--- src/rtl/frame_sched_pkg.sv ---
// Shared types and constants for the frame scheduler slice.
package frame_sched_pkg;

  typedef enum logic [2:0] {
    IDLE,
    CLEAR,
    SCAN,
    DRAW,
    WAIT_FRAME
  } state_t;

  localparam int COORD_W_DEF = 11;

  localparam logic COLOR_BG  = 1'b0;
  localparam logic COLOR_OBJ = 1'b1;

endpackage

--- src/rtl/frame_scheduler_obj_picker.sv ---
// Combinational search for the lowest enabled drawer index strictly above cur.
module obj_picker #(
  parameter int N_OBJ = 4,
  parameter int IDX_W = 2
) (
  input  logic [N_OBJ-1:0]       vmask,
  input  logic signed [IDX_W:0]  cur,
  output logic                   found,
  output logic [IDX_W-1:0]       next_idx
);

  logic [N_OBJ-1:0] cand;

  genvar gi;
  generate
    for (gi = 0; gi < N_OBJ; gi++) begin : g_cand
      // cur of -1 makes every index a candidate
      localparam logic signed [IDX_W:0] IDX = (IDX_W + 1)'(gi);
      assign cand[gi] = vmask[gi] && (IDX > cur);
    end
  endgenerate

  always_comb begin
    found    = 1'b0;
    next_idx = '0;
    for (int j = N_OBJ - 1; j >= 0; j--) begin
      if (cand[j]) begin
        found    = 1'b1;
        next_idx = IDX_W'(j);
      end
    end
  end

endmodule

--- src/rtl/frame_scheduler.sv ---
// Per-frame sequencer: clear engine, then each enabled object drawer in index
// order, sharing one framebuffer write port.
module frame_scheduler
  import frame_sched_pkg::*;
#(
  parameter int N_OBJ   = 4,
  parameter int COORD_W = COORD_W_DEF,
  parameter int TIMEOUT = 65535
) (
  input  logic                     clk,
  input  logic                     reset,
  input  logic                     frame_tick,
  input  logic [N_OBJ-1:0]         obj_valid,
  output logic                     clr_en,
  input  logic                     clr_done,
  input  logic [COORD_W-1:0]       clr_x,
  input  logic [COORD_W-1:0]       clr_y,
  output logic [N_OBJ-1:0]         obj_en,
  input  logic [N_OBJ-1:0]         obj_done,
  input  logic [N_OBJ*COORD_W-1:0] obj_x,
  input  logic [N_OBJ*COORD_W-1:0] obj_y,
  output logic [COORD_W-1:0]       x,
  output logic [COORD_W-1:0]       y,
  output logic                     color,
  output logic                     wr_en,
  output logic                     busy,
  output logic [7:0]               overrun_cnt,
  output logic                     timeout_err
);

  localparam int IDX_W = (N_OBJ > 1) ? $clog2(N_OBJ) : 1;
  localparam int TMO_W = (TIMEOUT > 2) ? $clog2(TIMEOUT) : 1;
  localparam logic [TMO_W-1:0] TMO_LAST = TMO_W'(TIMEOUT - 1);

  state_t                state_reg;
  logic [N_OBJ-1:0]      vmask_reg;
  logic signed [IDX_W:0] cur_reg;
  logic [IDX_W-1:0]      sel_reg;
  logic [TMO_W-1:0]      tmo_cnt_reg;
  logic                  pend_reg;
  logic [7:0]            overrun_cnt_reg;
  logic                  timeout_err_reg;

  logic                  pick_found;
  logic [IDX_W-1:0]      pick_idx;
  logic                  busy_state;
  logic                  sel_done;

  obj_picker #(
    .N_OBJ (N_OBJ),
    .IDX_W (IDX_W)
  ) u_picker (
    .vmask    (vmask_reg),
    .cur      (cur_reg),
    .found    (pick_found),
    .next_idx (pick_idx)
  );

  assign busy_state = (state_reg == CLEAR) || (state_reg == SCAN) || (state_reg == DRAW);
  assign sel_done   = obj_done[sel_reg];

  always_ff @(posedge clk or negedge reset) begin
    if (!reset) begin
      state_reg       <= IDLE;
      vmask_reg       <= '0;
      cur_reg         <= '1;
      sel_reg         <= '0;
      tmo_cnt_reg     <= '0;
      pend_reg        <= 1'b0;
      overrun_cnt_reg <= '0;
      timeout_err_reg <= 1'b0;
    end else begin
      case (state_reg)
        IDLE, WAIT_FRAME: begin
          if (frame_tick || pend_reg) begin
            state_reg <= CLEAR;
            vmask_reg <= obj_valid;
            pend_reg  <= 1'b0;
          end
        end
        CLEAR: begin
          if (clr_done) begin
            state_reg <= SCAN;
            cur_reg   <= '1;
          end
        end
        SCAN: begin
          if (pick_found) begin
            state_reg   <= DRAW;
            sel_reg     <= pick_idx;
            tmo_cnt_reg <= '0;
          end else begin
            state_reg <= WAIT_FRAME;
          end
        end
        DRAW: begin
          if (sel_done) begin
            state_reg <= SCAN;
            cur_reg   <= {1'b0, sel_reg};
          end else if (tmo_cnt_reg == TMO_LAST) begin
            // hung drawer: flag it and move on to the next one
            timeout_err_reg <= 1'b1;
            state_reg       <= SCAN;
            cur_reg         <= {1'b0, sel_reg};
          end else begin
            tmo_cnt_reg <= tmo_cnt_reg + 1'b1;
          end
        end
        default: state_reg <= IDLE;
      endcase

      if (busy_state && frame_tick) begin
        pend_reg <= 1'b1;
        if (overrun_cnt_reg != 8'hFF) begin
          overrun_cnt_reg <= overrun_cnt_reg + 8'd1;
        end
      end
    end
  end

  always_comb begin
    clr_en = 1'b0;
    obj_en = '0;
    wr_en  = 1'b0;
    color  = COLOR_BG;
    x      = '0;
    y      = '0;
    case (state_reg)
      CLEAR: begin
        clr_en = 1'b1;
        wr_en  = 1'b1;
        x      = clr_x;
        y      = clr_y;
      end
      DRAW: begin
        obj_en[sel_reg] = 1'b1;
        wr_en           = 1'b1;
        color           = COLOR_OBJ;
        x               = obj_x[sel_reg*COORD_W +: COORD_W];
        y               = obj_y[sel_reg*COORD_W +: COORD_W];
      end
      default: ;
    endcase
  end

  assign busy        = busy_state;
  assign overrun_cnt = overrun_cnt_reg;
  assign timeout_err = timeout_err_reg;

endmodule

--- config.mk ---
export PLATFORM = asap7
export DESIGN_NAME = frame_scheduler
export DESIGN_NICKNAME = d
export VERILOG_FILES = /design/src/rtl/frame_sched_pkg.sv /design/src/rtl/frame_scheduler_obj_picker.sv /design/src/rtl/frame_scheduler.sv
export SDC_FILE = /design/constraint.sdc
export NUM_CORES = 1
export LEC_CHECK = 0
export BUFFER_PORTS_ARGS = -buffer_cell BUFx2_ASAP7_75t_R
export CORE_MARGIN = 1.2
export CORE_UTILIZATION = 39
export CORNER = TC
export CTS_CLUSTER_DIAMETER = 10
export DETAILED_ROUTE_END_ITERATION = 8
export PLACE_DENSITY = 0.68
export SLEW_MARGIN = 20
export SYNTH_ARGS = -nofsm -noshare
export SYNTH_HDL_FRONTEND = slang
export SYNTH_SLANG_ARGS = --single-unit
--- constraint.sdc ---
# times in ps, capacitances in fF
create_clock -name clk -period 680 [get_ports clk]
set_clock_uncertainty 15 [all_clocks]
set_input_delay 136 -clock clk [delete_from_list [all_inputs] [get_ports clk]]
set_output_delay 136 -clock clk [all_outputs]
set_load 0.5 [all_outputs]
==> flow_summary.toml, run 1 <==
[drt]
drt_pre_antenna_iters = 4
routed_wire_length_per_instance_um = 1.992
route.detailed.drc = 0
routed-via-count = 4481
vias_per_cell = 6.769
totalWireLength_mm = 1.319
drtIter0Drc = 80
ant_nets = 0

[clock_network]
tritoncts.num_buffers = 5
postCtsHoldBufs = 0
tritoncts = "built"
h-tree-depth = 2
cts_root_buffer = "BUFx4"
insertion_delay_ps = 56
clkSlewWorstSetupHoldPaths_ps = 24
cts_post_setup_buffers_inserted = 0
ctsResizeCount = 0
clockBufferDepth = 2
numClockSinks = 38

[global_routing]
grt.total_usage = 0.08627
grt_pass1_vias = 4403
wire_length_of_the_first_global_routing_pass_mm = 2.060
largest_net_degree_at_the_start_of_global_routing = 50
gr-total-overflow = 0

[worst_setup_path]
ff2ff_path_depth = 6
critical_path.reg2reg.startpoint = "state_reg[1]"
reg2reg_to = "state_reg[2]"
critical-path-max-stage-delay_ps = 128
timing.critical_path.cells = "INVx1, AND3x1, OA21x2, AO32x1, BUFx2"
worst-r2r-setup-slack_ps = 206
worst-endpoint-required_ps = 529
cpMaxStageDelayCell = "AND3x1"
worstSetupStartpointType = "flip-flop"
worst-setup-path-type = "flip-flop to primary output"
end_kind = "primary output"
worstPathArrival_ps = 381
timing.critical_path.fanout_max = 31

[synth]
synth.most_common_cell = "AO21x1"
syn_inst = 398
synth_compound_gate_area_share = 0.3528
synthesis.area_um2 = 47.90
post_synth_and_or_nand_nor_area_fraction = 0.2615
synth.top_cell.area_share = 0.3008
synth.area.top_cells = "DFFASRHQNx1 (30%), AO21x1 (11%), AND2x2 (9.5%)"
ys_seq_elements = 38
yosys_cell_types = 32
synth_fa_ha_area_frac = 0
synth_xor_area_frac = 0.01035
yosys_warning_total = 1
yosysSeqAreaShare = 0.3008
avgSynthCellArea_um2 = 0.1203
yosys_most_used_dff = "DFFASRHQNx1"
synth_comb_area_leader = "compound AO/OA/AOI/OAI gates"
synth-async-reset-ratio = 1.000
synth.largest_area_cell = "DFFASRHQNx1"
synth_commonest_cells = "AO21x1 (62), AND2x2 (52), OA21x2 (42)"

[power_and_ir_drop]
power_density_nw_per_um2 = 9486
internal_power_mw = 0.3467
cellLeakagePower_nw = 46.87
power.share.combinational = 0.699
power_switching_mw = 0.2484
pwr-share-clk = 0.082
p_total_mw = 0.5951
vdd.ir_drop.worst_mv = 3.225
power.share.switching = 0.4174
seqPwrFrac = 0.219

[timing]
fmax_ghz = 1.879
period_needed_ps = 532.1
slew_headroom = 0.2700
part_of_the_cycle_the_worst_path_needs = 0.7825
timing_hold_violations_final = 0
timing_worst_slew_pin_value_ps = 233.6
setup_viol = 0
finalMaxSlewViolations = 0
grt_setup_unrepaired = "false"
fin_hold_ws_ps = 42.75
setup_tns_ps = 0
layout_setup_ws_ps = 147.9

[hold_path]
worst_hold_depth = 1
hold_class = "flip-flop to flip-flop"
whs_endpoint = "timeout_err"
hp-start = "timeout_err"

[floorplanning]
placement_rows = 40
fp.dieArea_um2 = 181.7
die_h_um = 13.48
floorplan.core_area_um2 = 119.0
ios = 161
floorplan_die_width_um = 13.48
floorplan.initialDensity = 0.4026

[cells_and_area]
largest_register_ffs = 16
number_of_antenna_diodes = 0
fillCellCount = 702
multiInputGateArea_um2 = 29.92
drive_gt1_frac = 0.5258
register_area_um2 = 14.41
final_design_utilization = 0.5273
layout-area-overhead-vs-synth_pct = 30.99
final_net_count = 703

[placed_design]
portBuffers = 160
gpl.final_weighted_congestion = 0.5640
placement_stage_worst_setup_slack_ps = 211.8
dpl.hpwl_mm = 1.020

[run]
drv.max_cap_violation_count = 0

[run_status]
outcome = "finished, final reports clean"
[placed cells by master (no fill, tap or decap), drive strengths merged]
cell type and instances:
AND2 53, AOI22 3, OR4 8, AOI211 3, OA21 42, OR5 2
NOR2 5, AOI21 5, XNOR2 3, AND3 9, DFFASRHQN 38, AO32 23
OA211 4, NAND3 1, OAI21 15, BUF 173, OAI22 4, OR3 16
AO221 1, AND4 1, TIEHI 38, INV 29, OR2 28, AO21 62
NAND2 16
[worst max-delay path by stage]
stage,depth (start not counted),startpoint,end,slack (ps)
after global placement,6,state_reg[1],state_reg[2],217
after CTS,5,state_reg[1],y[7],151
after floorplan,6,state_reg[1],x[6],290
after global routing,5,state_reg[1],y[7],133
final,5,state_reg[1],y[7],148
after detailed placement,6,state_reg[1],state_reg[2],212
[worst max-delay path, delay by kind of cell (launching register included)]
family | cells | cell delay (ps)
compound gates | 2 | 73
buf+inv | 2 | 53
flops | 1 | 64
simple gates | 1 | 128
[stage by stage]
stage / instance area, um2 / cells
global placement: 61.75 / 654
CTS: 62.74 / 662
global route: 62.74 / 662
finish: 62.74 / 662
detailed placement: 61.75 / 654
floorplan: 49.51 / 435
[per-layer routing]
| metal | routed length [um] | up-vias | global-route usage |
|---|---|---|---|
| M1 | - | 1738 | - |
| M2 | 483 | 2342 | 0.1894 |
| M3 | 597 | 293 | 0.1661 |
| M4 | 118 | 108 | 0.02122 |
| M5 | 120 | 0 | 0.04794 |
| M6 | 0 | 0 | 0 |
| M7 | 0 | - | 0 |
[layout make-up]
cell class,instances,share of cell area
Multi-Input combinational cell,304,0.4769
Sequential cell,38,0.2296
Tie cell,38,0.02649
Clock buffer,7,0.01464
Inverter,28,0.01975
Tap cell,80,0.03718
Timing Repair Buffer,166,0.1943
Clock inverter,1,0.001162
[power groups by stage]
stage	Combinational, mW	Clock (mW)	Sequential [mW]
finish	0.416	0.0490	0.130
global route	0.438	0.0514	0.133
CTS	0.417	0.0492	0.130
detailed placement	0.416	0	0.132
global placement	0.412	0	0.131
floorplan	0.346	0	0.128
[logic make-up after synthesis]
| group | count (synthesis) |
|---|---|
| AO/OA/AOI/OAI | 162 |
| XOR/XNOR | 3 |
| buffers and inverters | 55 |
| flip-flops | 38 |
| other | 1 |
| AND/OR/NAND/NOR | 139 |
(Power assumes the default switching activity.)
==> inputs of run 2 (changes only) <==
Settings changed: ABC_AREA set to 1, PLACE_DENSITY 0.68 to 0.69.
Clock period 680 ps to 480 ps, I/O delays scaled along.
==> flow_summary.toml, run 2 <==
[run_status]
outcome = "finished, final reports clean"

[power_and_ir_drop]
vdd.ir_drop.worst_mv = 3.507
power.share.switching = 0.4796
power_switching_mw = 0.3674
seqPwrFrac = 0.198
internal_power_mw = 0.3985
pwr-share-clk = 0.088
cellLeakagePower_nw = 47.58
power_density_nw_per_um2 = 11380
power.share.combinational = 0.714
p_total_mw = 0.7660

[clock_network]
tritoncts = "built"
insertion_delay_ps = 56
clockBufferDepth = 2
postCtsHoldBufs = 0
cts_root_buffer = "BUFx4"
tritoncts.num_buffers = 5
clkSlewWorstSetupHoldPaths_ps = 23
numClockSinks = 38
ctsResizeCount = 0
cts_post_setup_buffers_inserted = 0
h-tree-depth = 2

[timing]
fin_hold_ws_ps = 31.01
slew_headroom = 0.5051
timing_hold_violations_final = 0
setup_viol = 0
setup_tns_ps = 0
grt_setup_unrepaired = "false"
layout_setup_ws_ps = 32.72
timing_worst_slew_pin_value_ps = 158.4
part_of_the_cycle_the_worst_path_needs = 0.9318
period_needed_ps = 447.3
finalMaxSlewViolations = 0
fmax_ghz = 2.236

[placed_design]
dpl_cell_area_um2 = 66.32
dpl.hpwl_mm = 1.107
dp_cells = 697
portBuffers = 160
placement_stage_worst_setup_slack_ps = 100.1
gpl.final_weighted_congestion = 0.6036

[floorplanning]
floorplan_die_width_um = 13.97
fp.dieArea_um2 = 195.2
floorplan.initialDensity = 0.4004
ios = 161
placement_rows = 42
floorplan.core_area_um2 = 130.4
die_h_um = 13.97

[synth]
syn_inst = 436
yosys_warning_total = 1
synth-async-reset-ratio = 1.000
synthesis.area_um2 = 52.23
synth.largest_area_cell = "DFFASRHQNx1"
yosysSeqAreaShare = 0.2758
synth_commonest_cells = "AO21x1 (79), INVx1 (60), DFFASRHQNx1 (38)"
ys_seq_elements = 38
yosys_cell_types = 31
synth.top_cell.area_share = 0.2758
synth.most_common_cell = "AO21x1"
synth.area.top_cells = "DFFASRHQNx1 (28%), AO21x1 (13%), AOI21x1 (8.0%)"
yosys_most_used_dff = "DFFASRHQNx1"
avgSynthCellArea_um2 = 0.1198

[cells_and_area]
largest_register_ffs = 16
final_cell_mix = "BUFx2 (161), AO21x1 (79), INVx1 (60)"
number_of_antenna_diodes = 0
stdcell_area_um2 = 67.29
post_layout_nonfiller_instances = 705
final_net_count = 742
final_design_utilization = 0.5159
fillCellCount = 716
multiInputGateArea_um2 = 32.40
register_area_um2 = 14.41
drive_gt1_frac = 0.3543
most_common_cell_after_layout_fill_and_taps_aside = "BUFx2"
layout-area-overhead-vs-synth_pct = 28.84

[drt]
routed_wire_length_per_instance_um = 1.930
drt_pre_antenna_iters = 4
route.detailed.drc = 0
vias_per_cell = 6.613
routed-via-count = 4662
drtIter0Drc = 137
totalWireLength_mm = 1.361
ant_nets = 0

[hold_path]
hold_class = "primary input to async pin"

[worst_setup_path]
worst-r2r-setup-slack_ps = 96
worstPathArrival_ps = 336
end_kind = "primary output"
ff2ff_path_depth = 9
timing.critical_path.fanout_max = 25
worst-endpoint-required_ps = 369
reg2reg_to = "tmo_cnt_reg[14]"
worstSetupStartpointType = "flip-flop"
critical_path.reg2reg.startpoint = "sel_reg[1]"
worst-setup-path-type = "flip-flop to primary output"

[global_routing]
wire_length_of_the_first_global_routing_pass_mm = 2.107
grt_pass1_vias = 4212
largest_net_degree_at_the_start_of_global_routing = 47
grt.total_usage = 0.08210
gr-total-overflow = 0

[run]
drv.max_cap_violation_count = 0
-- run 2: cell count changes in the layout (fill, tap and decap cells not counted), sizes merged, moves of 7 or more --
| cell | before | now |
|---|---|---|
| NAND3 | 1 | 14 |
| OAI21 | 15 | 24 |
| OA21 | 42 | 6 |
| OR3 | 16 | 3 |
| OR4 | 8 | 1 |
| OR2 | 28 | 1 |
| AND3 | 9 | 16 |
| AOI21 | 5 | 36 |
| AND2 | 53 | 7 |
| AO21 | 62 | 79 |
| INV | 29 | 65 |
| NAND2 | 16 | 34 |
| NOR2 | 5 | 37 |
| XOR2 | 0 | 10 |
-- run 2: cell type report --
cell class	instances	share of cell area
multi-input cells	303	0.4815
tie cells	38	0.02470
well taps	84	0.03640
repair buffers	169	0.1850
clock buffers	8	0.01430
inverters	65	0.04399
flip-flops and latches	38	0.2141
-- run 2: critical path, cell delays in order (launching register included) --
cell and delay, ps:
DFFASRHQNx1 88, INVx1 30, AND3x1 92, AO32x1 45, BUFx2 20
-- run 2: power groups by stage --
stage / sequential [mW] / combinational [mW] / clock [mW]
finish: 0.152 / 0.547 / 0.0674
global route: 0.154 / 0.575 / 0.0717
CTS: 0.152 / 0.549 / 0.0688
detailed placement: 0.154 / 0.547 / 0
global placement: 0.154 / 0.542 / 0
floorplan: 0.147 / 0.443 / 0
-- run 2: layer usage --
layer / part of all wire / routed length [um] / GRT usage / up-vias
M7: 0 / 0 / 0 / -
M6: 0 / 0 / 0 / 0
M5: 0.037 / 50 / 0.02105 / 0
M4: 0.16 / 218 / 0.02970 / 53
M3: 0.42 / 567 / 0.1486 / 356
M2: 0.39 / 525 / 0.2023 / 2446
M1: - / - / - / 1807
-- run 2: worst max-delay path by stage --
stage | start | end | depth (start not counted)
global placement | state_reg[0] | x[5] | 4
CTS | state_reg[0] | x[1] | 4
global route | state_reg[0] | x[1] | 4
floorplan | sel_reg[0] | x[0] | 7
finish | state_reg[0] | x[1] | 4
detailed placement | state_reg[0] | x[1] | 4
-- run 2: kinds of logic after synthesis --
family	synth area share
AO/OA/AOI/OAI	0.3534
AND/OR/NAND/NOR	0.2300
buffers and inverters	0.1030
flip-flops	0.2758
XOR/XNOR	0.03685
other	0.0008375
